<file path="config.mk">
export PLATFORM = ihp-sg13g2
export DESIGN_NAME = wmst_axi_writer
export DESIGN_NICKNAME = d
export VERILOG_FILES = /design/src/rtl/wmst_axi_writer.sv
export SDC_FILE = /design/constraint.sdc
export NUM_CORES = 1
export LEC_CHECK = 0
export BUFFER_PORTS_ARGS = -buffer_cell sg13g2_buf_2
export CAP_MARGIN = 20
export CORE_AREA = 18 18 425 428
export CTS_CLUSTER_DIAMETER = 200
export DETAILED_ROUTE_END_ITERATION = 7
export DIE_AREA = 0 0 443 446
export HOLD_SLACK_MARGIN = 0.15
export SLEW_MARGIN = 40
export SYNTH_ARGS = -nofsm -noshare
export SYNTH_HDL_FRONTEND = slang
export SYNTH_SLANG_ARGS = --single-unit
</file>
<file path="constraint.sdc">
create_clock -name clk -period 1.8 [get_ports clk]
set_input_delay 0.54 -clock clk [delete_from_list [all_inputs] [get_ports clk]]
set_output_delay 0.54 -clock clk [all_outputs]
set_load 0.1 [all_outputs]
</file>
<file path="src/rtl/wmst_axi_writer.sv">
// wmst_axi_writer: AXI4 write master for the OFM flattening stage.
// Turns a (byte address, byte size) request plus a DATA_W-bit stream into
// one or more AXI4 INCR write bursts. Only one burst is in flight at a time.
// Pulses done after the final write response.
// Optional feature macro: WMST_4K_SPLIT_EN (clamp bursts at 4 KB boundaries).
module wmst_axi_writer #(
    parameter int DATA_W    = 512,
    parameter int ADDR_W    = 64,
    parameter int MAX_BEATS = 16
) (
    input  logic                clk,
    input  logic                rst_n,
    input  logic                req,
    input  logic [ADDR_W-1:0]   addr,
    input  logic [ADDR_W-1:0]   xfer_size,
    output logic                done,
    output logic                busy,
    output logic                err,
    input  logic [DATA_W-1:0]   s_tdata,
    input  logic                s_valid,
    output logic                s_ready,
    output logic [ADDR_W-1:0]   awaddr,
    output logic [7:0]          awlen,
    output logic [2:0]          awsize,
    output logic [1:0]          awburst,
    output logic                awvalid,
    input  logic                awready,
    output logic [DATA_W-1:0]   wdata,
    output logic [DATA_W/8-1:0] wstrb,
    output logic                wlast,
    output logic                wvalid,
    input  logic                wready,
    input  logic [1:0]          bresp,
    input  logic                bvalid,
    output logic                bready
);

    localparam int         BPB     = DATA_W / 8;
    localparam int         LOG_BPB = $clog2(BPB);
    localparam int         BL_W    = ADDR_W - LOG_BPB;
    localparam logic [8:0] MAX_B   = 9'(MAX_BEATS);

    typedef enum logic [2:0] {IDLE, AW, W, B, DONE} state_t;

    state_t            state;
    logic [ADDR_W-1:0] cur_addr;
    logic [BL_W-1:0]   beats_left;
    logic [8:0]        beat_cnt;

    // Only the SLVERR/DECERR bit of the response matters here.
    logic unused_bresp;
    assign unused_bresp = bresp[0];

    // Whole beats in the request; sub-beat remainder bytes are dropped.
    logic [BL_W-1:0] req_beats;
    assign req_beats = xfer_size[ADDR_W-1:LOG_BPB];

    // Address of the burst after the one currently in flight (wraps naturally).
    logic [ADDR_W-1:0] next_addr;
    assign next_addr = cur_addr + (ADDR_W'({1'b0, awlen} + 9'd1) << LOG_BPB);

    function automatic logic [8:0] burst_len(input logic [BL_W-1:0] beats,
                                             input logic [8:0]      cap);
        if (beats > BL_W'(cap)) return cap;
        return beats[8:0];
    endfunction

    logic [8:0] req_cap;
    logic [8:0] nxt_cap;

`ifdef WMST_4K_SPLIT_EN
    // Beats left before the next 4 KB page, limited to MAX_BEATS.
    function automatic logic [8:0] page_cap(input logic [11:0] page_off);
        logic [12:0] room;
        room = (13'd4096 - {1'b0, page_off}) >> LOG_BPB;
        if (room < 13'(MAX_B)) return room[8:0];
        return MAX_B;
    endfunction

    assign req_cap = page_cap(addr[11:0]);
    assign nxt_cap = page_cap(next_addr[11:0]);
`else
    assign req_cap = MAX_B;
    assign nxt_cap = MAX_B;
`endif

    logic [8:0] req_burst;
    logic [8:0] nxt_burst;
    assign req_burst = burst_len(req_beats, req_cap);
    assign nxt_burst = burst_len(beats_left, nxt_cap);

    // Fixed AXI attributes: full-width beats, INCR bursts.
    assign awsize  = 3'(LOG_BPB);
    assign awburst = 2'b01;
    assign awaddr  = cur_addr;

    // W channel is a zero-latency pass-through, gated so nothing drains outside W.
    assign wvalid  = (state == W) && s_valid;
    assign s_ready = (state == W) && wready;
    assign wdata   = (state == W) ? s_tdata : '0;
    assign wstrb   = '1;
    assign wlast   = (state == W) && (beat_cnt == 9'd1);

    logic w_hs;
    assign w_hs = wvalid && wready;

    // Control FSM with registered AW, B and status outputs.
    always_ff @(posedge clk or negedge rst_n) begin
        if (!rst_n) begin
            // NOTE: every flop here is a real control register, so all of them
            // get the async reset; non-blocking updates keep the FSM race-free.
            state      <= IDLE;
            cur_addr   <= '0;
            beats_left <= '0;
            beat_cnt   <= '0;
            awlen      <= '0;
            awvalid    <= 1'b0;
            bready     <= 1'b0;
            done       <= 1'b0;
            busy       <= 1'b0;
            err        <= 1'b0;
        end else begin
            case (state)
                IDLE: begin
                    if (req) begin
                        cur_addr   <= addr;
                        beats_left <= req_beats;
                        err        <= |xfer_size[LOG_BPB-1:0];
                        busy       <= 1'b1;
                        if (req_beats == '0) begin
                            state <= DONE;
                            done  <= 1'b1;
                        end else begin
                            state   <= AW;
                            awvalid <= 1'b1;
                            awlen   <= 8'(req_burst - 9'd1);
                        end
                    end
                end
                AW: begin
                    if (awready) begin
                        awvalid  <= 1'b0;
                        beat_cnt <= {1'b0, awlen} + 9'd1;
                        state    <= W;
                    end
                end
                W: begin
                    if (w_hs) begin
                        beat_cnt   <= beat_cnt - 9'd1;
                        beats_left <= beats_left - BL_W'(1);
                        if (beat_cnt == 9'd1) begin
                            state  <= B;
                            bready <= 1'b1;
                        end
                    end
                end
                B: begin
                    if (bvalid) begin
                        bready   <= 1'b0;
                        cur_addr <= next_addr;
                        if (bresp[1]) err <= 1'b1;
                        if (beats_left != '0) begin
                            state   <= AW;
                            awvalid <= 1'b1;
                            awlen   <= 8'(nxt_burst - 9'd1);
                        end else begin
                            state <= DONE;
                            done  <= 1'b1;
                        end
                    end
                end
                DONE: begin
                    done  <= 1'b0;
                    busy  <= 1'b0;
                    state <= IDLE;
                end
                default: state <= IDLE;
            endcase
        end
    end

endmodule

</file>
==> flow_metrics.py, run 1 <==
metrics = {
    "global_route": {
        "overflow": 0,
        "grt_pass1_wl_um": 218500,
        "antenna_found_initial": 0,
        "grt_max_degree": 17,
        "grt_pass1_vias": 20530,
        "grt_usage": 0.1063,
    },
    "logic_synthesis": {
        "syn-cell-area_um2": 24220,
        "synthFlopType": "dfrbpq_1",
        "synth.distinct_cells": 35,
        "synthTopCellsByArea": "dfrbpq_1 29%, and2_1 20%, buf_1 5.9%, o21ai_1 5.7%, nand3_1 3.4%",
        "ys_seq_area_frac": 0.2912,
        "synth_most_common_cell": "and2_1",
        "ys_top_cells_by_count": "546 x and2_1, 198 x buf_1, 152 x o21ai_1",
        "avgSynthCellArea_um2": 12.08,
        "synth-seq-cells": 144,
        "synth_cells": 2006,
        "yosys_warnings": 1,
        "synth_top_area_frac": 0.2912,
        "synth_area_leader_cell": "dfrbpq_1",
    },
    "clocking": {
        "clk_pin_slew_worst_paths_ns": 0.02,
        "cts_root_buffer": "buf_16",
        "cts.sinks": 144,
        "numCtsBuffers": 49,
        "cts_tree": "built",
        "cts_buffer_depth": 3,
        "htree_levels": 5,
        "worst_skew_pair.late_latency_ns": 0.30,
    },
    "detailed_routing": {
        "wl_per_cell_um": 49.20,
        "routed_wirelength_um": 171400,
        "viasPerCell": 6.055,
        "vias": 21100,
        "antenna_left": 0,
        "firstDrtPassIters": 4,
        "drt_iter0_markers": 1808,
        "route.detailed.drc": 0,
    },
    "placement": {
        "port_buffers": 1239,
        "gp_congestion": 0.7870,
        "placedCellCount": 3380,
        "place_worst_setup_slack_ns": -0.2941,
        "hpwl_um": 155300,
        "dpl_cell_area_um2": 56570,
    },
    "pwr": {
        "ir_drop_mv": 14.34,
        "powerDensity_nw_per_um2": 798.9,
        "leakage_nw": 7607,
    },
    "worst_setup_path": {
        "required_ns": 1.26,
        "arrival_ns": 1.48,
        "path_max_fanout": 8,
        "cp-start-kind": "register",
        "crit_path_end_kind": "output port",
        "crit_type": "register to output port",
    },
    "floorplan": {
        "design.core.area_um2": 166000,
        "io_pins": 1310,
        "die_x_um": 443,
        "fp.dieArea_um2": 197600,
        "nWellTaps": 0,
        "initial_core_util": 0.1460,
        "die_h_um": 446,
        "core.rowCount": 108,
    },
    "final_layout": {
        "postLayoutCoreUtil": 0.3742,
        "fin_area_um2": 62110,
        "num_antenna_cells": 0,
        "final_cells": 3484,
        "syn_to_final_growth_pct": 156.4,
        "fin_nets": 4119,
        "drive_gt1_frac": 0.5927,
    },
    "timing": {
        "setup_tns_ns": -58.47,
        "rsz0062_at_grt": "yes",
        "skew_ns": 0.01245,
        "relSlewSlack": 0.8766,
        "period_minus_slack_ns": 2.018,
        "worst_slack_ns": -0.2180,
        "setup_viol": 511,
        "drv_fanout": 1,
        "fin_crit_sh": 1.121,
        "worstMarginPinSlew_ns": 0.3095,
        "timing.fmax_ghz": 0.4955,
        "hold_viol": 0,
        "finalMaxSlewViolations": 0,
    },
    "flow_run": {
        "timing.max_cap.violations": 0,
    },
    "status": {
        "status": "finished with violations",
        "violations": "max-fanout violations, negative setup slack",
    },
    "min_path": {
        "hold_path_class": "register to register",
    },
}
cells in the final DEF, fill, tap and decap left out, types with 3 or more instances in the layout:
| master | instances |
|---|---|
| a21o_1 | 29 |
| a21oi_1 | 89 |
| a221oi_1 | 12 |
| a22oi_1 | 73 |
| and2_1 | 31 |
| and2_2 | 515 |
| and3_1 | 7 |
| and4_1 | 9 |
| buf_1 | 224 |
| buf_16 | 634 |
| buf_2 | 782 |
| buf_4 | 24 |
| buf_8 | 40 |
| dfrbpq_1 | 113 |
| dfrbpq_2 | 31 |
| inv_1 | 96 |
| mux2_1 | 23 |
| nand2_1 | 98 |
| nand2_2 | 3 |
| nand2b_1 | 22 |
| nand3_1 | 91 |
| nand3b_1 | 22 |
| nand4_1 | 47 |
| nor2_1 | 75 |
| nor2b_1 | 12 |
| nor3_1 | 56 |
| nor3_2 | 13 |
| nor4_1 | 38 |
| nor4_2 | 15 |
| o21ai_1 | 152 |
| or2_1 | 12 |
| or3_1 | 6 |
| or4_1 | 5 |
| tiehi | 67 |
| xnor2_1 | 4 |
| xor2_1 | 4 |
logic make-up after synthesis:
family                 synth area share
AO/OA/AOI/OAI                    0.1459
XOR/XNOR                       0.004794
buffers and inverters            0.1240
flip-flops                       0.2912
multiplexers                    0.01723
other                         0.0005993
AND/OR/NAND/NOR                  0.4163
metrics by stage:
stage | hold WS (ns) | power [mW]
final | 0.2877 | 49.62
after global routing | 0.3056 | 50.91
after CTS | 0.2853 | 47.96
after detailed placement | 0.2781 | 41.06
after global placement | 0.2750 | 40.79
after floorplan | 0.2696 | 25.02
power breakdown:
part	switching (mW)	total (mW)	internal (mW)
sequential	0.997	7.41	6.41
combinational	20.3	36.8	16.4
clock	1.45	5.43	3.97
total	22.8	49.6	26.8
worst max-delay path: stages (launching register included):
cell	delay [ns]
dfrbpq_2	0.18
nor2b_2	0.11
nor2b_2	0.18
buf_8	0.16
buf_1	0.11
buf_8	0.08
buf_8	0.08
buf_8	0.07
and2_2	0.12
buf_16	0.09
state kept, by name, indices dropped and copies added (netlist names):
name	cells
awlen	5
state	3
err	1
beat_cnt	9
awaddr	64
busy	1
done	1
beats_left	58
awvalid	1
bready	1
what timing repair did:
| action | in CTS | in global routing |
|---|---|---|
| pin swaps | 105 | 88 |
| hold buffers | 0 | 0 |
| setup endpoints to repair | 522 | 641 |
| gates resized for setup | 141 | 128 |
| setup buffers | 12 | 35 |
layer usage:
layer | wire (µm) | global-route usage
Metal4 | 13840 | 0.01935
Metal3 | 76190 | 0.1700
Metal2 | 79530 | 0.2402
Metal5 | 1854 | 0.003768
worst paths after layout:
check                      cells past startpoint  slack, ns       start    endpoint
setup / recovery                               9      -0.22    state[1]     s_ready
setup reg to reg                              12       0.05  awaddr[17]  awaddr[56]
min in group asynchronous                      2       0.55       rst_n    awlen[7]
max in group asynchronous                      3       0.80       rst_n  awaddr[35]
hold / removal                                 2       0.29     awvalid     awvalid
hold reg to reg                                2       0.29     awvalid     awvalid
cell type report:
cell class / count / area (µm²)
clock inverters: 16 / 87.09
inverters: 80 / 435.5
fillers: 9896 / 103900
flip-flops and latches: 144 / 7111
clock buffers: 49 / 2223
repair buffers: 1655 / 36550
multi-input cells: 1471 / 15200
tie cells: 69 / 500.8
No activity file was read; power rests on OpenSTA's default activity.
==> inputs of run 2 (changes only) <==
- CTS_CLUSTER_DIAMETER: 200 -> 100
- SETUP_SLACK_MARGIN: not set -> 0.2
==> run 2 against run 1 <==
The run still ends with max-fanout violations, negative setup slack unresolved. Flip-flop and latch count unchanged. Utilization grew 2.4 points. Total power increased by 6.9%. Die area unchanged. Routed wire length grew 4.7%. Sequential share of layout area down 0.67 points. Register-to-register slack worse by 0.35 ns. Hold slack improved by 0.0073 ns. Combinational power up 9.0%. First-iteration DRC count rose by 20%. Critical endpoint is now awaddr[47].
==> flow_metrics.py, run 2 (synthesis results as in run 1) <==
metrics = {
    "clocking": {
        "cts_tree": "built",
        "worst_skew_pair.late_latency_ns": 0.30,
        "clk_pin_slew_worst_paths_ns": 0.02,
        "cts_root_buffer": "buf_16",
        "cts.sinks": 144,
        "htree_levels": 5,
        "numCtsBuffers": 49,
        "cts_buffer_depth": 3,
    },
    "timing": {
        "hold_viol": 0,
        "worstMarginPinSlew_ns": 0.4639,
        "relSlewSlack": 0.8150,
        "timing.fmax_ghz": 0.4771,
        "skew_ns": 0.01221,
        "setup_viol": 644,
        "drv_fanout": 1,
        "finalMaxSlewViolations": 0,
        "rsz0062_at_grt": "yes",
        "worst_slack_ns": -0.2961,
        "fin_crit_sh": 1.164,
        "period_minus_slack_ns": 2.096,
    },
    "global_route": {
        "metal2_usage": 0.2613,
        "antenna_found_initial": 8,
        "gr-max-usage-layer": "Metal2",
        "grt_max_degree": 17,
        "use_metal4": 0.01784,
        "overflow": 0,
        "grt_usage": 0.1089,
        "grt_pass1_vias": 20850,
        "grtUsagemetal3": 0.1668,
        "grt_pass1_wl_um": 223700,
    },
    "final_layout": {
        "fin_area_um2": 66100,
        "num_antenna_cells": 0,
        "final_cell_mix": "763 x buf_2, 705 x buf_16, 517 x and2_2",
        "syn_to_final_growth_pct": 172.9,
        "drive_gt1_frac": 0.6255,
        "largest_reg_flops": 64,
        "nFillCells": 9531,
        "final_common_cell": "buf_2",
        "fin_nets": 4189,
    },
    "floorplan": {
        "die_h_um": 446,
        "die_x_um": 443,
        "io_pins": 1310,
        "core.rowCount": 108,
        "fp.dieArea_um2": 197600,
        "nWellTaps": 0,
        "design.core.area_um2": 166000,
        "initial_core_util": 0.1460,
    },
    "placement": {
        "gp_congestion": 0.7917,
        "dpl_cell_area_um2": 56080,
        "hpwl_um": 158100,
        "port_buffers": 1239,
    },
    "pwr": {
        "p_switching_mw": 23.61,
        "p_sw_frac": 0.4451,
        "p_seq_frac": 0.143,
        "pwr-share-comb": 0.755,
        "cell_internal_pwr_mw": 29.43,
        "ir_drop_mv": 16.51,
        "p_clk_frac": 0.102,
        "powerDensity_nw_per_um2": 802.5,
        "power_mw": 53.04,
        "leakage_nw": 7491,
    },
    "min_path": {
        "hold_path_class": "register to register",
        "min-delay-start": "err",
    },
    "worst_setup_path": {
        "crit_start": "state[1]",
        "crit_type": "register to register",
        "regToRegSetupSlack_ns": -0.30,
        "r2r_start": "state[1]",
        "crit_path_end_kind": "register",
        "arrival_ns": 2.26,
        "cp-start-kind": "register",
        "required_ns": 1.96,
        "path_max_fanout": 5,
    },
    "detailed_routing": {
        "antenna_left": 0,
        "routed_wirelength_um": 179500,
        "wl_per_cell_um": 50.50,
        "viasPerCell": 6.239,
        "firstDrtPassIters": 5,
        "drt_iter0_markers": 2174,
        "route.detailed.drc": 0,
        "vias": 22170,
    },
    "flow_run": {
        "timing.max_cap.violations": 0,
    },
    "status": {
        "violations": "max-fanout violations, negative setup slack",
        "status": "finished with violations",
    },
}
==> run 2: changes by cell type in the layout (fill, tap and decap cells not counted), moves of 8 or more <==
cell      previous run  this run
buf_16             634       705
buf_4               24        13
buf_2              782       763
nand2_1             98        82
nor3_2              13        28
nand2_2              3        19
a21oi_1             89        57
dfrbpq_1           113       105
nor2_1              75        63
buf_8               40        68
a21oi_2              0        32
dfrbpq_2            31        39
nor3_1              56        41
nor2_2               2        14
==> run 2: layer usage <==
metal,wire (µm),part of all wire
Metal5,643,0.0036
Metal2,86360,0.48
Metal3,75520,0.42
Metal4,16960,0.095
==> run 2: critical path, stage by stage, from the launching register on <==
cell and delay [ns]:
dfrbpq_1 0.18, nor2b_2 0.12, buf_1 0.09, buf_1 0.08, buf_1 0.08, buf_1 0.07
buf_1 0.06, buf_1 0.06, buf_2 0.07, buf_1 0.07, buf_1 0.08, buf_2 0.09
buf_8 0.08, buf_16 0.06, and3_2 0.17, buf_2 0.10, buf_8 0.08, nand4_1 0.17
o21ai_1 0.14, a21o_1 0.11
==> run 2: worst paths after layout <==
kind,to,cells past startpoint
setup / recovery,awaddr[47],19
hold reg to reg,err,2
setup reg to reg,awaddr[47],19
min in group asynchronous,awaddr[59],2
max in group asynchronous,beat_cnt[8],3
hold / removal,err,2
==> run 2: timing repair <==
| item | 4_1_cts | 5_1_grt |
|---|---|---|
| gates resized for setup | 349 | 355 |
| endpoints found under the hold margin | 0 | 0 |
| endpoints found under the setup margin | 590 | 655 |
| setup buffers | 47 | 77 |
| hold buffers | 0 | 0 |
| pin swaps | 114 | 233 |
==> run 2: cell type report <==
type	count	area, µm²	share of cell area
clock inverter	16	87.09	0.001318
timing repair buffer	1725	40100	0.6067
inverter	80	435.5	0.006588
tie	69	500.8	0.007576
multi-input combinational	1471	15620	0.2364
sequential	144	7125	0.1078
clock buffer	49	2223	0.03363
==> run 2: per-stage QoR <==
step,cells,TNS [ns],util,hold slack [ns],setup slack (ns)
2_1_floorplan,2073,-14.94,-,0.2696,-0.1401
3_3_place_gp,3365,-6.078,0.3379,0.2792,-0.7417
3_5_place_dp,3365,-5.931,0.3379,0.2778,-0.7174
4_1_cts,3477,-107.64,0.3752,0.2842,-0.2881
5_1_grt,3554,-175.48,0.3982,0.3057,-0.3815
6_report,3554,-115.35,0.3982,0.2950,-0.2961
==> run 2: power by group through the flow <==
stage                     clock [mW]  sequential [mW]  combinational, mW
after floorplan                    0             9.37               15.8
after global placement             0             7.42               33.0
after detailed placement           0             7.48               33.2
after CTS                       5.42             7.46               36.8
after global routing            5.60             7.68               41.0
final                           5.43             7.56               40.1
